==> src/rtl/arb_pkg.sv <==
// Shared types and constants for the LRU grant arbiter.
// Imported by the arbiter top level and its pick sub-module.
package arb_pkg;

    typedef enum logic {
        IDLE = 1'b0,
        BUSY = 1'b1
    } arb_state_t;

    localparam int POLICY_FIXED = 0;
    localparam int POLICY_LRU   = 1;

endpackage

==> src/rtl/lru_grant_arbiter_priority_pick.sv <==
// Combinational pick: first entry in list order whose requester is active.
// The order is a flat vector, entry p at bits [p*IDW +: IDW].
module priority_pick
    import arb_pkg::*;
#(
    parameter int CANDIDATE = 4,
    parameter int IDW       = $clog2(CANDIDATE)
) (
    input  logic [CANDIDATE-1:0]     request_vec,
    input  logic [CANDIDATE*IDW-1:0] order,
    output logic                     pick_valid,
    output logic [IDW-1:0]           pick_number
);

    logic [IDW-1:0] w_idx;

    always_comb begin
        pick_valid  = 1'b0;
        pick_number = '0;
        w_idx       = '0;
        for (int p = 0; p < CANDIDATE; p++) begin
            w_idx = order[p*IDW +: IDW];
            if (!pick_valid && request_vec[w_idx]) begin
                pick_valid  = 1'b1;
                pick_number = w_idx;
            end
        end
    end

endmodule

==> src/rtl/lru_grant_arbiter.sv <==
// Packet-locked output-port arbiter with least-recently-granted rotation.
// All outputs are registered; the pick always sees the next-cycle order.
module lru_grant_arbiter
    import arb_pkg::*;
#(
    parameter int CANDIDATE = 4,
    parameter int POLICY    = 1,
    parameter int IDW       = $clog2(CANDIDATE)
) (
    input  logic                     clk,
    input  logic                     rst,
    input  logic [CANDIDATE-1:0]     request_vec,
    input  logic                     grant_ready,
    input  logic                     grant_last,
    output logic                     grant_valid,
    output logic [IDW-1:0]           grant_number,
    output logic [CANDIDATE-1:0]     grant_onehot,
    output logic [CANDIDATE*IDW-1:0] priority_array
);

    arb_state_t                 r_state;
    logic                       r_valid;
    logic [IDW-1:0]             r_num;
    logic [CANDIDATE-1:0]       r_oh;
    logic [CANDIDATE*IDW-1:0]   r_order;

    logic [CANDIDATE*IDW-1:0]   w_identity;
    logic [CANDIDATE*IDW-1:0]   w_lru;
    logic [CANDIDATE*IDW-1:0]   w_order_next;
    logic [IDW-1:0]             w_gpos;
    logic                       w_release;
    logic                       w_pick_valid;
    logic [IDW-1:0]             w_pick_num;
    logic [CANDIDATE-1:0]       w_pick_oh;

    always_comb begin
        w_identity = '0;
        for (int p = 0; p < CANDIDATE; p++) begin
            w_identity[p*IDW +: IDW] = IDW'(p);
        end
    end

    assign w_release = r_valid && grant_ready && grant_last;

    // Remove the granted entry, close the gap, append it at the tail.
    always_comb begin
        w_gpos = '0;
        for (int p = 0; p < CANDIDATE; p++) begin
            if (r_order[p*IDW +: IDW] == r_num) begin
                w_gpos = IDW'(p);
            end
        end
        w_lru = r_order;
        for (int q = 0; q < CANDIDATE - 1; q++) begin
            if (q >= int'(w_gpos)) begin
                w_lru[q*IDW +: IDW] = r_order[(q+1)*IDW +: IDW];
            end
        end
        w_lru[(CANDIDATE-1)*IDW +: IDW] = r_num;
    end

    assign w_order_next = (w_release && POLICY == POLICY_LRU)
                        ? w_lru : r_order;

    priority_pick #(
        .CANDIDATE (CANDIDATE),
        .IDW       (IDW)
    ) u_pick (
        .request_vec (request_vec),
        .order       (w_order_next),
        .pick_valid  (w_pick_valid),
        .pick_number (w_pick_num)
    );

    assign w_pick_oh = CANDIDATE'(1) << w_pick_num;

    always_ff @(posedge clk or posedge rst) begin
        if (rst) begin
            r_state <= IDLE;
            r_valid <= 1'b0;
            r_num   <= '0;
            r_oh    <= '0;
            r_order <= w_identity;
        end else begin
            r_order <= w_order_next;
            case (r_state)
                IDLE: begin
                    if (w_pick_valid) begin
                        r_state <= BUSY;
                        r_valid <= 1'b1;
                        r_num   <= w_pick_num;
                        r_oh    <= w_pick_oh;
                    end
                end
                BUSY: begin
                    if (w_release && w_pick_valid) begin
                        r_num   <= w_pick_num;
                        r_oh    <= w_pick_oh;
                    end else if (w_release || !request_vec[r_num]) begin
                        r_state <= IDLE;
                        r_valid <= 1'b0;
                        r_num   <= '0;
                        r_oh    <= '0;
                    end
                end
                default: begin
                    r_state <= IDLE;
                    r_valid <= 1'b0;
                    r_num   <= '0;
                    r_oh    <= '0;
                end
            endcase
        end
    end

    assign grant_valid    = r_valid;
    assign grant_number   = r_num;
    assign grant_onehot   = r_oh;
    assign priority_array = r_order;

endmodule

==> config.mk <==
export PLATFORM = ihp-sg13g2
export DESIGN_NAME = lru_grant_arbiter
export DESIGN_NICKNAME = d
export VERILOG_FILES = /design/src/rtl/arb_pkg.sv /design/src/rtl/lru_grant_arbiter_priority_pick.sv /design/src/rtl/lru_grant_arbiter.sv
export SDC_FILE = /design/constraint.sdc
export NUM_CORES = 1
export LEC_CHECK = 0
export ABC_CLOCK_PERIOD_IN_PS = 2800
export BUFFER_PORTS_ARGS = -buffer_cell sg13g2_buf_4
export CAP_MARGIN = 5
export CORE_AREA = 35 35 98 101
export CTS_CLUSTER_SIZE = 8
export DETAILED_ROUTE_END_ITERATION = 10
export DIE_AREA = 0 0 133 136
export GPL_TIMING_DRIVEN = 0
export MAX_ROUTING_LAYER = Metal4
export PLACE_DENSITY_LB_ADDON = 0.1
export RECOVER_POWER = 50
export SYNTH_ARGS = -nofsm -noshare
export SYNTH_HDL_FRONTEND = slang
export SYNTH_HIERARCHICAL = 1
export SYNTH_SLANG_ARGS = --single-unit
==> constraint.sdc <==
create_clock -name clk -period 2.8 [get_ports clk]
set_input_delay 0.28 -clock clk [delete_from_list [all_inputs] [get_ports clk]]
set_output_delay 0.28 -clock clk [all_outputs]
set_load 0.02 [all_outputs]
==> metrics.txt, run 1 <==
# TYPE chip_impl_metric gauge
chip_impl_metric{name="pre_antenna_drt_iters",unit=""} 4
chip_impl_metric{name="floorplan.initialDensity",unit=""} 0.5177
chip_impl_metric{name="number_of_tapcells",unit=""} 0
chip_impl_metric{name="worstPathBufferInverterCount",unit=""} 4
chip_impl_metric{name="ys_seq_area_frac",unit=""} 0.3982
chip_impl_metric{name="core.rowCount",unit=""} 16
chip_impl_metric{name="clock_tree_buf_depth",unit=""} 2
chip_impl_info{name="critical_path.startpoint_type",value="register"} 1
chip_impl_metric{name="post_synth_instance_area",unit="µm²"} 1969
chip_impl_metric{name="fmaxAchievable",unit="MHz"} 400.1
chip_impl_metric{name="avgViaCountPerCell",unit=""} 6.336
chip_impl_metric{name="multi_input_comb_area",unit="µm²"} 996.1
chip_impl_info{name="hold_path_startpoint",value="grant_onehot[1]$_DFFE_PP0P_"} 1
chip_impl_metric{name="synth.avg_cell_area",unit="µm²"} 17.27
chip_impl_metric{name="synth-warning-count",unit=""} 4
chip_impl_metric{name="synthDominantCellAreaShare",unit=""} 0.3982
chip_impl_metric{name="fanout_violations",unit=""} 0
chip_impl_info{name="timing.critical_path.to_type",value="register"} 1
chip_impl_metric{name="globalRouteTotalUtil",unit=""} 0.04360
chip_impl_metric{name="timing_worst_slew_pin_value",unit="ns"} 0.3025
chip_impl_metric{name="cp.arrival",unit="ns"} 2.57
chip_impl_info{name="startpoint",value="grant_valid$_DFFE_PP0P_"} 1
chip_impl_metric{name="cts.clk_slew.worst_paths",unit="ns"} 0.05
chip_impl_metric{name="fp.dieArea",unit="µm²"} 18090
chip_impl_metric{name="drc",unit=""} 0
chip_impl_info{name="rsz0062_at_grt",value="false"} 1
chip_impl_metric{name="max-cap-violations",unit=""} 0
chip_impl_info{name="worstHoldPathType",value="reg -> reg"} 1
chip_impl_metric{name="netlist-cell-type-count",unit=""} 26
chip_impl_metric{name="slew_viol_final",unit=""} 0
chip_impl_metric{name="ports",unit=""} 23
chip_impl_metric{name="routed_wire_length_per_instance",unit="µm"} 27.91
chip_impl_metric{name="worst-endpoint-required",unit="ns"} 2.87
chip_impl_metric{name="ant_nets",unit=""} 0
chip_impl_metric{name="pwr_density_cell",unit="nW/µm²"} 532.1
chip_impl_metric{name="first_iter_violations",unit=""} 43
chip_impl_metric{name="fin_crit_sh",unit=""} 0.8926
chip_impl_metric{name="number_of_instances_in_the_synthesized_netlist",unit=""} 114
chip_impl_metric{name="placedInstanceArea",unit="µm²"} 2324
chip_impl_metric{name="skew",unit="ns"} 0.004880
chip_impl_metric{name="max_stage_delay",unit="ns"} 0.34
chip_impl_metric{name="totalWireLength",unit="µm"} 4159
chip_impl_metric{name="path_max_fanout",unit=""} 8
chip_impl_metric{name="die_x",unit="µm"} 133
chip_impl_metric{name="globalRoute.totalOverflow",unit=""} 0
chip_impl_info{name="criticalPathCategory",value="reg -> reg"} 1
chip_impl_metric{name="timing.final.hold_violations",unit=""} 0
chip_impl_metric{name="postLayoutCoreUtil",unit=""} 0.6007
chip_impl_info{name="largest_cells_by_area_after_synthesis",value="sg13g2_dfrbpq_1 40%, sg13g2_mux4_1 9.7%, sg13g2_a21o_1 7.1%"} 1
chip_impl_metric{name="core_area",unit="µm²"} 3803
chip_impl_metric{name="timing.slew.headroom",unit=""} 0.8794
chip_impl_metric{name="worst_skew_pair.late_latency",unit="ns"} 0.19
chip_impl_metric{name="total_leakage_power",unit="nW"} 105.8
chip_impl_info{name="synth_top_area_cell",value="sg13g2_dfrbpq_1"} 1
chip_impl_metric{name="largest_net_degree_at_the_start_of_global_routing",unit=""} 9
chip_impl_metric{name="dp_hpwl",unit="µm"} 3265
chip_impl_info{name="cts-root-buf",value="sg13g2_buf_2"} 1
chip_impl_info{name="crit_path_cell_trace",value="nand3_1 > buf_8 > buf_1 > a221oi_1 > buf_4 > buf_1 > nor2_1 > a21oi_1 > mux4_1 > nor3_2 > nand2b_1 > o21ai_1 > a21o_1"} 1
chip_impl_metric{name="total_power",unit="W"} 0.001216
chip_impl_metric{name="final_design_area_no_fill",unit="µm²"} 2284
chip_impl_metric{name="htreeDepth",unit=""} 2
chip_impl_info{name="critical_path.reg2reg.startpoint",value="grant_valid$_DFFE_PP0P_"} 1
chip_impl_info{name="crit_path_frequent_cell",value="sg13g2_buf_1"} 1
chip_impl_metric{name="via_count_of_the_first_global_routing_pass",unit=""} 951
chip_impl_metric{name="worstHoldPathCells",unit=""} 1
chip_impl_metric{name="clkSinkCount",unit=""} 16
chip_impl_metric{name="gpl.final_weighted_congestion",unit=""} 0.6090
chip_impl_metric{name="postCtsHoldBufs",unit=""} 0
chip_impl_info{name="tritoncts",value="built"} 1
chip_impl_info{name="critPathTopFamily",value="compound AO/OA/AOI/OAI gates"} 1
chip_impl_metric{name="layout.area.seq",unit="µm²"} 783.8
chip_impl_metric{name="critical_path_depth",unit=""} 13
chip_impl_metric{name="worst_r2r_path_depth",unit=""} 13
chip_impl_metric{name="fin_setup_tns",unit="ns"} 0
chip_impl_metric{name="final_net_count",unit=""} 159
chip_impl_metric{name="hold_ws",unit="ns"} 0.3121
chip_impl_metric{name="post_route_cells_drive_above_1_share",unit=""} 0.1208
chip_impl_metric{name="final-setup-viol-count",unit=""} 0
chip_impl_metric{name="grt_first_pass_wirelength",unit="µm"} 6170
chip_impl_metric{name="synth_nets",unit=""} 122
chip_impl_metric{name="fillers",unit=""} 217
chip_impl_info{name="status",value="finished clean"} 1
chip_impl_metric{name="min_period",unit="ns"} 2.499
chip_impl_info{name="synth_top_flop_cell",value="sg13g2_dfrbpq_1"} 1
chip_impl_metric{name="antenna_found_initial",unit=""} 0
chip_impl_metric{name="syn2layout_area_growth",unit="%"} 16.04
chip_impl_metric{name="peak_vdd_ir",unit="mV"} 2.535
chip_impl_metric{name="io_buffers",unit=""} 22
chip_impl_info{name="critical_path.slowest_cell",value="sg13g2_mux4_1"} 1
chip_impl_metric{name="synth_seq_cells",unit=""} 16
chip_impl_metric{name="detailroute.via_count",unit=""} 944
chip_impl_metric{name="antenna_cells_inserted",unit=""} 0
chip_impl_metric{name="tritoncts.num_buffers",unit=""} 5
chip_impl_metric{name="die_boundary_height",unit="µm"} 136
## sequential cells by signal, indices dropped and copies added (netlist names)
signal and count:
priority_array 8, r_state 1, grant_number 2, grant_onehot 4, grant_valid 1
## cells in the mapped netlist, types with 2 or more instances
cell type	count
sg13g2_o21ai_1	7
sg13g2_buf_8	2
sg13g2_nand2b_1	4
sg13g2_a21oi_1	4
sg13g2_a21o_1	11
sg13g2_mux4_1	5
sg13g2_nor2_1	8
sg13g2_dfrbpq_1	16
sg13g2_xor2_1	5
sg13g2_nand3_1	5
sg13g2_and2_1	2
sg13g2_mux2_1	4
sg13g2_a221oi_1	3
sg13g2_and3_1	3
sg13g2_inv_1	15
sg13g2_nand2_1	8
sg13g2_nor3_1	2
sg13g2_a22oi_1	2
## per-stage QoR
step / instances / setup slack, ns
detailed placement: 141 / 0.08460
finish: 149 / 0.3008
floorplan: 114 / 0.6908
global route: 149 / 0.1255
CTS: 146 / 0.1799
global placement: 136 / 0.4736
## cells in the final DEF, fill, tap and decap left out
cell type             Yosys  final
sg13g2_mux2_1             4      4
sg13g2_o21ai_1            7      7
sg13g2_nor2b_1            1      1
sg13g2_mux2_2             1      1
sg13g2_a221oi_1           3      3
sg13g2_inv_1             15     15
sg13g2_and2_1             2      2
sg13g2_a21oi_1            4      4
sg13g2_nand4_1            1      1
sg13g2_buf_2              0      6
sg13g2_and3_1             3      3
sg13g2_nand3_1            5      5
sg13g2_buf_1              0     22
sg13g2_nand3b_1           1      1
sg13g2_xor2_1             5      5
sg13g2_nand2b_1           4      4
sg13g2_buf_8              2      2
sg13g2_buf_16             1      1
sg13g2_xnor2_1            1      1
sg13g2_nand2_1            8      8
sg13g2_buf_4              1      7
sg13g2_nor3_1             2      2
sg13g2_nor3_2             1      1
sg13g2_mux4_1             5      5
sg13g2_a21o_1            11     11
sg13g2_dlygate4sd2_1      0      1
sg13g2_dfrbpq_1          16     16
sg13g2_nor2_1             8      8
sg13g2_a22oi_1            2      2
## logic make-up (layout without fill, tap and decap cells)
| kind of cell | Yosys count | count (layout) | synth area share |
|---|---|---|---|
| compound gates | 27 | 27 | 0.1548 |
| mux | 10 | 10 | 0.1438 |
| buf+inv | 19 | 54 | 0.09586 |
| simple gates | 36 | 36 | 0.1631 |
| flops | 16 | 16 | 0.3982 |
| xor+xnor | 6 | 6 | 0.04424 |
## worst reg2reg max path: stages, from the launching register on
cell and delay (ns):
sg13g2_dfrbpq_1 0.23, sg13g2_nand3_1 0.13, sg13g2_buf_8 0.11, sg13g2_buf_1 0.14
sg13g2_a221oi_1 0.13, sg13g2_buf_4 0.13, sg13g2_buf_1 0.15, sg13g2_nor2_1 0.07
sg13g2_a21oi_1 0.21, sg13g2_mux4_1 0.34, sg13g2_nor3_2 0.17, sg13g2_nand2b_1 0.13
sg13g2_o21ai_1 0.27, sg13g2_a21o_1 0.18
## routing by layer
metal   wire length (µm)  vias to the layer above  global-route usage
Metal5                 0                        -                   -
Metal2              2057                      440             0.06871
Metal1                 -                      485                   -
Metal3              2061                       19             0.05785
Metal4                41                        0                   0
## layout make-up
type / instances / share of cell area
multi-input cells: 79 / 0.4361
inverters: 15 / 0.03574
plain buffers: 4 / 0.04686
clock buffers: 5 / 0.01986
flip-flops and latches: 16 / 0.3431
repair buffers: 30 / 0.1183
## repair_timing
item | 4_1_cts | 5_1_grt
setup endpoints to repair | 0 | 6
gates resized for setup | 0 | 0
setup buffers | 0 | 3
## report_power, final
part	internal, W	total, W	switching [W]
Combinational	0.000301	0.000628	0.000327
Clock	0.0000353	0.0000864	0.0000510
Sequential	0.000451	0.000501	0.0000500
Total	0.000788	0.00122	0.000428
## final timing paths
kind,to,slack (ns)
min in group asynchronous,priority_array[7]$_DFF_PP1_,0.46
hold / removal,grant_onehot[1]$_DFFE_PP0P_,0.31
setup reg to reg,grant_onehot[3]$_DFFE_PP0P_,0.30
hold reg to reg,grant_onehot[1]$_DFFE_PP0P_,0.31
max in group asynchronous,priority_array[6]$_DFF_PP1_,1.76
setup / recovery,grant_onehot[3]$_DFFE_PP0P_,0.30
(Power assumes the default switching activity.)
==> run 2, diff against run 1 <==
==> constraint.sdc (replaced) <==
create_clock -name clk -period 2.8 [get_ports clk]
set_input_delay 0.42 -clock clk [delete_from_list [all_inputs] [get_ports clk]]
set_output_delay 0.42 -clock clk [all_outputs]
set_load 0.02 [all_outputs]
==> metrics.txt, run 2 (synthesis gave the netlist of run 1 again) <==
# TYPE chip_impl_metric gauge
chip_impl_metric{name="switching_power",unit="W"} 0.0004288
chip_impl_metric{name="clock_power_share",unit=""} 0.071
chip_impl_metric{name="worst_skew_pair.late_latency",unit="ns"} 0.19
chip_impl_metric{name="fmaxAchievable",unit="MHz"} 391.9
chip_impl_metric{name="peak_vdd_ir",unit="mV"} 2.620
chip_impl_metric{name="number_of_tapcells",unit=""} 0
chip_impl_metric{name="routed_wire_length_per_instance",unit="µm"} 27.87
chip_impl_metric{name="cts.clk_slew.worst_paths",unit="ns"} 0.05
chip_impl_metric{name="via_count_of_the_first_global_routing_pass",unit=""} 951
chip_impl_metric{name="path_max_fanout",unit=""} 8
chip_impl_info{name="timing.critical_path.to_type",value="register"} 1
chip_impl_metric{name="skew",unit="ns"} 0.004920
chip_impl_metric{name="clock_tree_buf_depth",unit=""} 2
chip_impl_metric{name="final_net_count",unit=""} 159
chip_impl_metric{name="timing_worst_slew_pin_value",unit="ns"} 0.3020
chip_impl_metric{name="antenna_cells_inserted",unit=""} 0
chip_impl_metric{name="layout.area.seq",unit="µm²"} 783.8
chip_impl_info{name="dr.max_layer_used",value="Metal4"} 1
chip_impl_metric{name="post_route_cells_drive_above_1_share",unit=""} 0.1342
chip_impl_metric{name="place_worst_setup_slack",unit="ns"} -0.05540
chip_impl_metric{name="timing.final.ws_setup",unit="ns"} 0.2481
chip_impl_metric{name="ant_nets",unit=""} 0
chip_impl_metric{name="fin_crit_sh",unit=""} 0.9114
chip_impl_metric{name="routed_wire_length_on_metal3",unit="µm"} 2055
chip_impl_metric{name="clkSinkCount",unit=""} 16
chip_impl_metric{name="detailroute.via_count",unit=""} 946
chip_impl_info{name="critical_path.reg2reg.startpoint",value="grant_valid$_DFFE_PP0P_"} 1
chip_impl_metric{name="floorplan.initialDensity",unit=""} 0.5177
chip_impl_metric{name="gpl.final_weighted_congestion",unit=""} 0.6090
chip_impl_metric{name="fp.dieArea",unit="µm²"} 18090
chip_impl_metric{name="avgViaCountPerCell",unit=""} 6.349
chip_impl_metric{name="power_report.internal_total",unit="W"} 0.0007957
chip_impl_metric{name="largest_net_degree_at_the_start_of_global_routing",unit=""} 9
chip_impl_metric{name="globalRoute.totalOverflow",unit=""} 0
chip_impl_metric{name="globalRouteTotalUtil",unit=""} 0.04360
chip_impl_info{name="most-common-layout-cells",value="20 x sg13g2_buf_1, 16 x sg13g2_dfrbpq_1, 15 x sg13g2_inv_1, 11 x sg13g2_a21o_1, 9 x sg13g2_buf_4"} 1
chip_impl_info{name="startpoint",value="grant_last"} 1
chip_impl_metric{name="io_buffers",unit=""} 22
chip_impl_info{name="critical_path.startpoint_type",value="primary input"} 1
chip_impl_metric{name="multi_input_comb_area",unit="µm²"} 996.1
chip_impl_info{name="cts-root-buf",value="sg13g2_buf_2"} 1
chip_impl_metric{name="drc",unit=""} 0
chip_impl_metric{name="grt_first_pass_wirelength",unit="µm"} 6170
chip_impl_metric{name="antenna_found_initial",unit=""} 0
chip_impl_metric{name="slew_viol_final",unit=""} 0
chip_impl_metric{name="largest_register_ff_count",unit=""} 8
chip_impl_metric{name="die_x",unit="µm"} 133
chip_impl_metric{name="worst-endpoint-required",unit="ns"} 2.87
chip_impl_metric{name="dp_hpwl",unit="µm"} 3265
chip_impl_metric{name="totalWireLength",unit="µm"} 4153
chip_impl_metric{name="pwr_density_cell",unit="nW/µm²"} 532.7
chip_impl_info{name="critical_path.slowest_cell",value="sg13g2_mux4_1"} 1
chip_impl_info{name="endpoint",value="grant_onehot[3]$_DFFE_PP0P_"} 1
chip_impl_metric{name="core_area",unit="µm²"} 3803
chip_impl_metric{name="timing.final.hold_violations",unit=""} 0
chip_impl_metric{name="hold_ws",unit="ns"} 0.3121
chip_impl_metric{name="min_period",unit="ns"} 2.552
chip_impl_metric{name="die_boundary_height",unit="µm"} 136
chip_impl_metric{name="fanout_violations",unit=""} 0
chip_impl_metric{name="final-setup-viol-count",unit=""} 0
chip_impl_metric{name="timing.slew.headroom",unit=""} 0.8795
chip_impl_metric{name="pre_antenna_drt_iters",unit=""} 4
chip_impl_metric{name="timing.reg2reg.setup_slack",unit="ns"} 0.30
chip_impl_info{name="rsz0062_at_grt",value="false"} 1
chip_impl_info{name="regToRegEndpoint",value="grant_onehot[3]$_DFFE_PP0P_"} 1
chip_impl_metric{name="max-cap-violations",unit=""} 0
chip_impl_metric{name="ports",unit=""} 23
chip_impl_info{name="tritoncts",value="built"} 1
chip_impl_metric{name="syn2layout_area_growth",unit="%"} 16.77
chip_impl_metric{name="power.switching_fraction",unit=""} 0.3501
chip_impl_metric{name="total_leakage_power",unit="nW"} 105.4
chip_impl_info{name="layout.cells.most_common",value="sg13g2_buf_1"} 1
chip_impl_metric{name="fillers",unit=""} 216
chip_impl_metric{name="core.rowCount",unit=""} 16
chip_impl_info{name="worstHoldPathType",value="reg -> reg"} 1
chip_impl_metric{name="cp.arrival",unit="ns"} 2.62
chip_impl_metric{name="htreeDepth",unit=""} 2
chip_impl_metric{name="max_stage_delay",unit="ns"} 0.34
chip_impl_metric{name="seqPwrFrac",unit=""} 0.409
chip_impl_metric{name="first_iter_violations",unit=""} 30
chip_impl_info{name="status",value="finished clean"} 1
chip_impl_info{name="crit_path_cell_trace",value="buf_4 > nand3_1 > buf_8 > buf_1 > a221oi_1 > buf_4 > buf_1 > nor2_1 > a21oi_1 > mux4_1 > nor3_2 > nand2b_1 > o21ai_1 > a21o_1"} 1
chip_impl_info{name="criticalPathCategory",value="in -> reg"} 1
chip_impl_metric{name="metal4_wirelength",unit="µm"} 41
chip_impl_metric{name="detail_route.wirelength.metal2",unit="µm"} 2056
chip_impl_metric{name="worst_r2r_path_depth",unit=""} 13
chip_impl_metric{name="tritoncts.num_buffers",unit=""} 5
chip_impl_metric{name="gate_power_share",unit=""} 0.520
==> run 2: changes by cell type in the layout (fill, tap and decap cells not counted) <==
| cell | previous run | this run |
|---|---|---|
| sg13g2_buf_4 | 7 | 9 |
| sg13g2_buf_1 | 22 | 20 |
==> run 2: timing repair <==
action                     4_1_cts  5_1_grt
hold buffers                     0        0
hold endpoints to repair         0        0
setup buffers                    0        3
resized for setup                0        0
setup endpoints to repair        0        6
==> run 2: layout make-up <==
class	count	share of cell area
Multi-Input combinational cell	79	0.4333
Clock buffer	5	0.01973
Buffer	4	0.04657
Sequential cell	16	0.3410
Inverter	15	0.03552
Timing Repair Buffer	30	0.1239
==> run 2: worst min path at each step <==
| stage | cells after the start | endpoint | from | slack, ns |
|---|---|---|---|---|
| final | 1 | grant_onehot[1]$_DFFE_PP0P_ | grant_onehot[1]$_DFFE_PP0P_ | 0.31 |
| after floorplan | 1 | grant_valid$_DFFE_PP0P_ | r_state$_DFF_PP0_ | 0.30 |
| after CTS | 1 | grant_onehot[2]$_DFFE_PP0P_ | grant_onehot[2]$_DFFE_PP0P_ | 0.32 |
| after detailed placement | 1 | grant_onehot[2]$_DFFE_PP0P_ | grant_onehot[2]$_DFFE_PP0P_ | 0.30 |
| after global routing | 1 | grant_onehot[1]$_DFFE_PP0P_ | grant_onehot[1]$_DFFE_PP0P_ | 0.32 |
| after global placement | 1 | grant_onehot[2]$_DFFE_PP0P_ | grant_onehot[2]$_DFFE_PP0P_ | 0.30 |
==> run 2: per-layer routing <==
layer | global-route usage | up-vias
Metal1 | - | 485
Metal2 | 0.06871 | 442
Metal3 | 0.05785 | 19
Metal4 | 0 | 0
Metal5 | - | -
==> run 2: power by group through the flow <==
stage | combinational [W] | clock (W) | sequential, W
6_report | 0.000637 | 0.0000864 | 0.000501
5_1_grt | 0.000691 | 0.0000936 | 0.000510
3_3_place_gp | 0.000656 | 0 | 0.000505
3_5_place_dp | 0.000675 | 0 | 0.000510
2_1_floorplan | 0.000441 | 0 | 0.000532
4_1_cts | 0.000681 | 0.0000866 | 0.000505
==> run 2: worst max-delay path, delay by kind of cell <==
family | cells | cell delay, ns
buffers and inverters | 5 | 0.60
AO/OA/AOI/OAI | 4 | 0.79
AND/OR/NAND/NOR | 4 | 0.47
multiplexers | 1 | 0.34
==> run 2: stage by stage <==
| step | setup TNS (ns) | utilization | instance area, µm² | std cells | power, W |
|---|---|---|---|---|---|
| 6_report | 0 | 0.6045 | 2299 | 149 | 0.001225 |
| 5_1_grt | 0 | 0.6045 | 2299 | 149 | 0.001295 |
| 4_1_cts | 0 | 0.6231 | 2370 | 146 | 0.001272 |
| 3_5_place_dp | -0.2873 | 0.6112 | 2324 | 141 | 0.001186 |
| 3_3_place_gp | 0 | 0.6016 | 2288 | 136 | 0.001161 |
| 2_1_floorplan | 0 | - | 1969 | 114 | 0.0009736 |
==> run 3, diff against run 2 <==
--- a/config.mk
+++ b/config.mk
@@ -14,7 +14,7 @@
 export DIE_AREA = 0 0 133 136
 export GPL_TIMING_DRIVEN = 0
 export MAX_ROUTING_LAYER = Metal4
-export PLACE_DENSITY_LB_ADDON = 0.1
+export PLACE_DENSITY = 0.81
 export RECOVER_POWER = 50
 export SYNTH_ARGS = -nofsm -noshare
 export SYNTH_HDL_FRONTEND = slang
==> metrics.txt, run 3 (synthesis gave the netlist of run 1 again) <==
# TYPE chip_impl_metric gauge
chip_impl_metric{name="fp.dieArea",unit="µm²"} 18090
chip_impl_metric{name="io_buffers",unit=""} 22
chip_impl_metric{name="timing.slew.headroom",unit=""} 0.8889
chip_impl_metric{name="largest_register_ff_count",unit=""} 8
chip_impl_metric{name="switching_power",unit="W"} 0.0004194
chip_impl_metric{name="largest_net_degree_at_the_start_of_global_routing",unit=""} 9
chip_impl_info{name="cts-root-buf",value="sg13g2_buf_2"} 1
chip_impl_metric{name="clock_tree_buf_depth",unit=""} 2
chip_impl_metric{name="power.switching_fraction",unit=""} 0.3457
chip_impl_metric{name="totalWireLength",unit="µm"} 4062
chip_impl_metric{name="die_x",unit="µm"} 133
chip_impl_info{name="status",value="finished clean"} 1
chip_impl_metric{name="pwr_density_cell",unit="nW/µm²"} 529.5
chip_impl_metric{name="grt_first_pass_wirelength",unit="µm"} 6184
chip_impl_info{name="timing.critical_path.to_type",value="register"} 1
chip_impl_metric{name="total_leakage_power",unit="nW"} 107.7
chip_impl_metric{name="path_max_fanout",unit=""} 8
chip_impl_metric{name="routed_wire_length_per_instance",unit="µm"} 27.45
chip_impl_metric{name="fanout_violations",unit=""} 0
chip_impl_metric{name="drc",unit=""} 0
chip_impl_metric{name="final-setup-viol-count",unit=""} 0
chip_impl_metric{name="postCtsHoldBufs",unit=""} 0
chip_impl_metric{name="skew",unit="ns"} 0.006263
chip_impl_metric{name="timing.final.ws_setup",unit="ns"} 0.2814
chip_impl_metric{name="globalRouteTotalUtil",unit=""} 0.04298
chip_impl_metric{name="tritoncts.num_buffers",unit=""} 5
chip_impl_info{name="criticalPathCategory",value="in -> reg"} 1
chip_impl_metric{name="final_net_count",unit=""} 158
chip_impl_metric{name="ports",unit=""} 23
chip_impl_metric{name="antenna_found_initial",unit=""} 0
chip_impl_metric{name="post-cts-setup-buffer-count",unit=""} 0
chip_impl_metric{name="timing.final.hold_violations",unit=""} 0
chip_impl_info{name="critical_path.startpoint_type",value="primary input"} 1
chip_impl_metric{name="first_iter_violations",unit=""} 31
chip_impl_metric{name="detailroute.via_count",unit=""} 927
chip_impl_metric{name="worst_skew_pair.late_latency",unit="ns"} 0.18
chip_impl_metric{name="peak_vdd_ir",unit="mV"} 3.806
chip_impl_info{name="layout.cells.most_common",value="sg13g2_buf_1"} 1
chip_impl_metric{name="total_power",unit="W"} 0.001213
chip_impl_metric{name="pre_antenna_drt_iters",unit=""} 4
chip_impl_metric{name="postCtsResizedCells",unit=""} 0
chip_impl_metric{name="worstPathBufferInverterCount",unit=""} 6
chip_impl_info{name="critical_path.slowest_cell",value="sg13g2_mux4_1"} 1
chip_impl_metric{name="timing_worst_slew_pin_value",unit="ns"} 0.2786
chip_impl_metric{name="place_worst_setup_slack",unit="ns"} -0.009209
chip_impl_metric{name="htreeDepth",unit=""} 2
chip_impl_metric{name="gate_power_share",unit=""} 0.520
chip_impl_metric{name="min_period",unit="ns"} 2.519
chip_impl_metric{name="post_route_cells_drive_above_1_share",unit=""} 0.1351
chip_impl_metric{name="power_report.internal_total",unit="W"} 0.0007938
chip_impl_metric{name="clock_power_share",unit=""} 0.068
chip_impl_metric{name="fmaxAchievable",unit="MHz"} 397.0
chip_impl_metric{name="globalRoute.totalOverflow",unit=""} 0
chip_impl_metric{name="fillers",unit=""} 205
chip_impl_metric{name="syn2layout_area_growth",unit="%"} 16.41
chip_impl_metric{name="via_count_of_the_first_global_routing_pass",unit=""} 966
chip_impl_metric{name="fin_crit_sh",unit=""} 0.8995
chip_impl_metric{name="number_of_tapcells",unit=""} 0
chip_impl_info{name="most-common-layout-cells",value="19 x sg13g2_buf_1, 16 x sg13g2_dfrbpq_1, 15 x sg13g2_inv_1, 11 x sg13g2_a21o_1, 9 x sg13g2_buf_4"} 1
chip_impl_metric{name="max_stage_delay",unit="ns"} 0.29
chip_impl_metric{name="dp_hpwl",unit="µm"} 3287
chip_impl_metric{name="die_boundary_height",unit="µm"} 136
chip_impl_metric{name="core_area",unit="µm²"} 3803
chip_impl_metric{name="layout.area.seq",unit="µm²"} 783.8
chip_impl_metric{name="antenna_cells_inserted",unit=""} 0
chip_impl_metric{name="gpl.final_weighted_congestion",unit=""} 0.5743
chip_impl_metric{name="ant_nets",unit=""} 0
chip_impl_metric{name="cts.clk_slew.worst_paths",unit="ns"} 0.04
chip_impl_metric{name="postLayoutCoreUtil",unit=""} 0.6026
chip_impl_metric{name="core.rowCount",unit=""} 16
chip_impl_metric{name="cp.arrival",unit="ns"} 2.58
chip_impl_metric{name="slew_viol_final",unit=""} 0
chip_impl_info{name="critPathTopFamily",value="buffers and inverters"} 1
chip_impl_metric{name="max-cap-violations",unit=""} 0
chip_impl_metric{name="clkSinkCount",unit=""} 16
chip_impl_metric{name="avgViaCountPerCell",unit=""} 6.264
chip_impl_metric{name="floorplan.initialDensity",unit=""} 0.5177
chip_impl_metric{name="fin_setup_tns",unit="ns"} 0
chip_impl_info{name="worstHoldPathType",value="reg -> reg"} 1
chip_impl_info{name="rsz0062_at_grt",value="false"} 1
chip_impl_info{name="crit_path_cell_trace",value="buf_4 > nand3_1 > buf_8 > buf_1 > a221oi_1 > buf_4 > buf_1 > nor2_1 > a221oi_1 > buf_2 > mux4_1 > nor3_2 > nand2b_1 > o21ai_1 > a21o_1"} 1
chip_impl_metric{name="seqPwrFrac",unit=""} 0.412
chip_impl_metric{name="worst-endpoint-required",unit="ns"} 2.86
chip_impl_info{name="tritoncts",value="built"} 1
chip_impl_metric{name="multi_input_comb_area",unit="µm²"} 996.1
==> run 3: area by class of cell <==
cell class	count	area share
clock buffers	5	0.01979
flip-flops and latches	16	0.3420
inverters	15	0.03563
multi-input cells	79	0.4347
repair buffers	29	0.1211
plain buffers	4	0.04671
==> run 3: worst reg2reg max path: stages (launching register included) <==
cell and delay [ns]:
sg13g2_dfrbpq_1 0.23, sg13g2_nand3_1 0.14, sg13g2_buf_8 0.11, sg13g2_buf_1 0.13, sg13g2_a221oi_1 0.12, sg13g2_buf_4 0.14
sg13g2_buf_1 0.15, sg13g2_nor2_1 0.07, sg13g2_a221oi_1 0.10, sg13g2_buf_2 0.15, sg13g2_mux4_1 0.29, sg13g2_nor3_2 0.15
sg13g2_nand2b_1 0.12, sg13g2_o21ai_1 0.27, sg13g2_a21o_1 0.18
==> run 3: stage by stage <==
stage                     cell area, µm²  hold WS (ns)  std cells
after floorplan                     1969        0.2982        114
after global placement              2288        0.3031        136
after detailed placement            2324        0.3049        141
after CTS                           2370        0.3177        146
after global routing                2292        0.3253        148
final                               2292        0.3095        148
==> run 3: final timing paths <==
path | startpoint | endpoint | slack, ns | cells past startpoint
worst max-delay path | grant_last | grant_onehot[3]$_DFFE_PP0P_ | 0.28 | 15
worst min-delay path | grant_onehot[2]$_DFFE_PP0P_ | grant_onehot[2]$_DFFE_PP0P_ | 0.31 | 1
worst max register to register | grant_valid$_DFFE_PP0P_ | grant_onehot[3]$_DFFE_PP0P_ | 0.34 | 14
worst min register to register | grant_onehot[2]$_DFFE_PP0P_ | grant_onehot[2]$_DFFE_PP0P_ | 0.31 | 1
max in group asynchronous | rst | grant_onehot[1]$_DFFE_PP0P_ | 1.64 | 4
min in group asynchronous | rst | priority_array[7]$_DFF_PP1_ | 0.59 | 2
==> run 3: power groups by stage <==
| stage | logic, W | clock network (W) | registers [W] |
|---|---|---|---|
| after floorplan | 0.000441 | 0 | 0.000532 |
| after global placement | 0.000654 | 0 | 0.000504 |
| after detailed placement | 0.000674 | 0 | 0.000509 |
| after CTS | 0.000679 | 0.0000841 | 0.000505 |
| after global routing | 0.000690 | 0.0000940 | 0.000508 |
| final | 0.000631 | 0.0000830 | 0.000500 |
==> run 3: layer usage <==
metal,global-route usage,up-vias,wire length [µm]
Metal4,0.002028,0,126
Metal1,-,482,-
Metal2,0.08088,424,2181
Metal3,0.04534,21,1753
Metal5,-,-,0
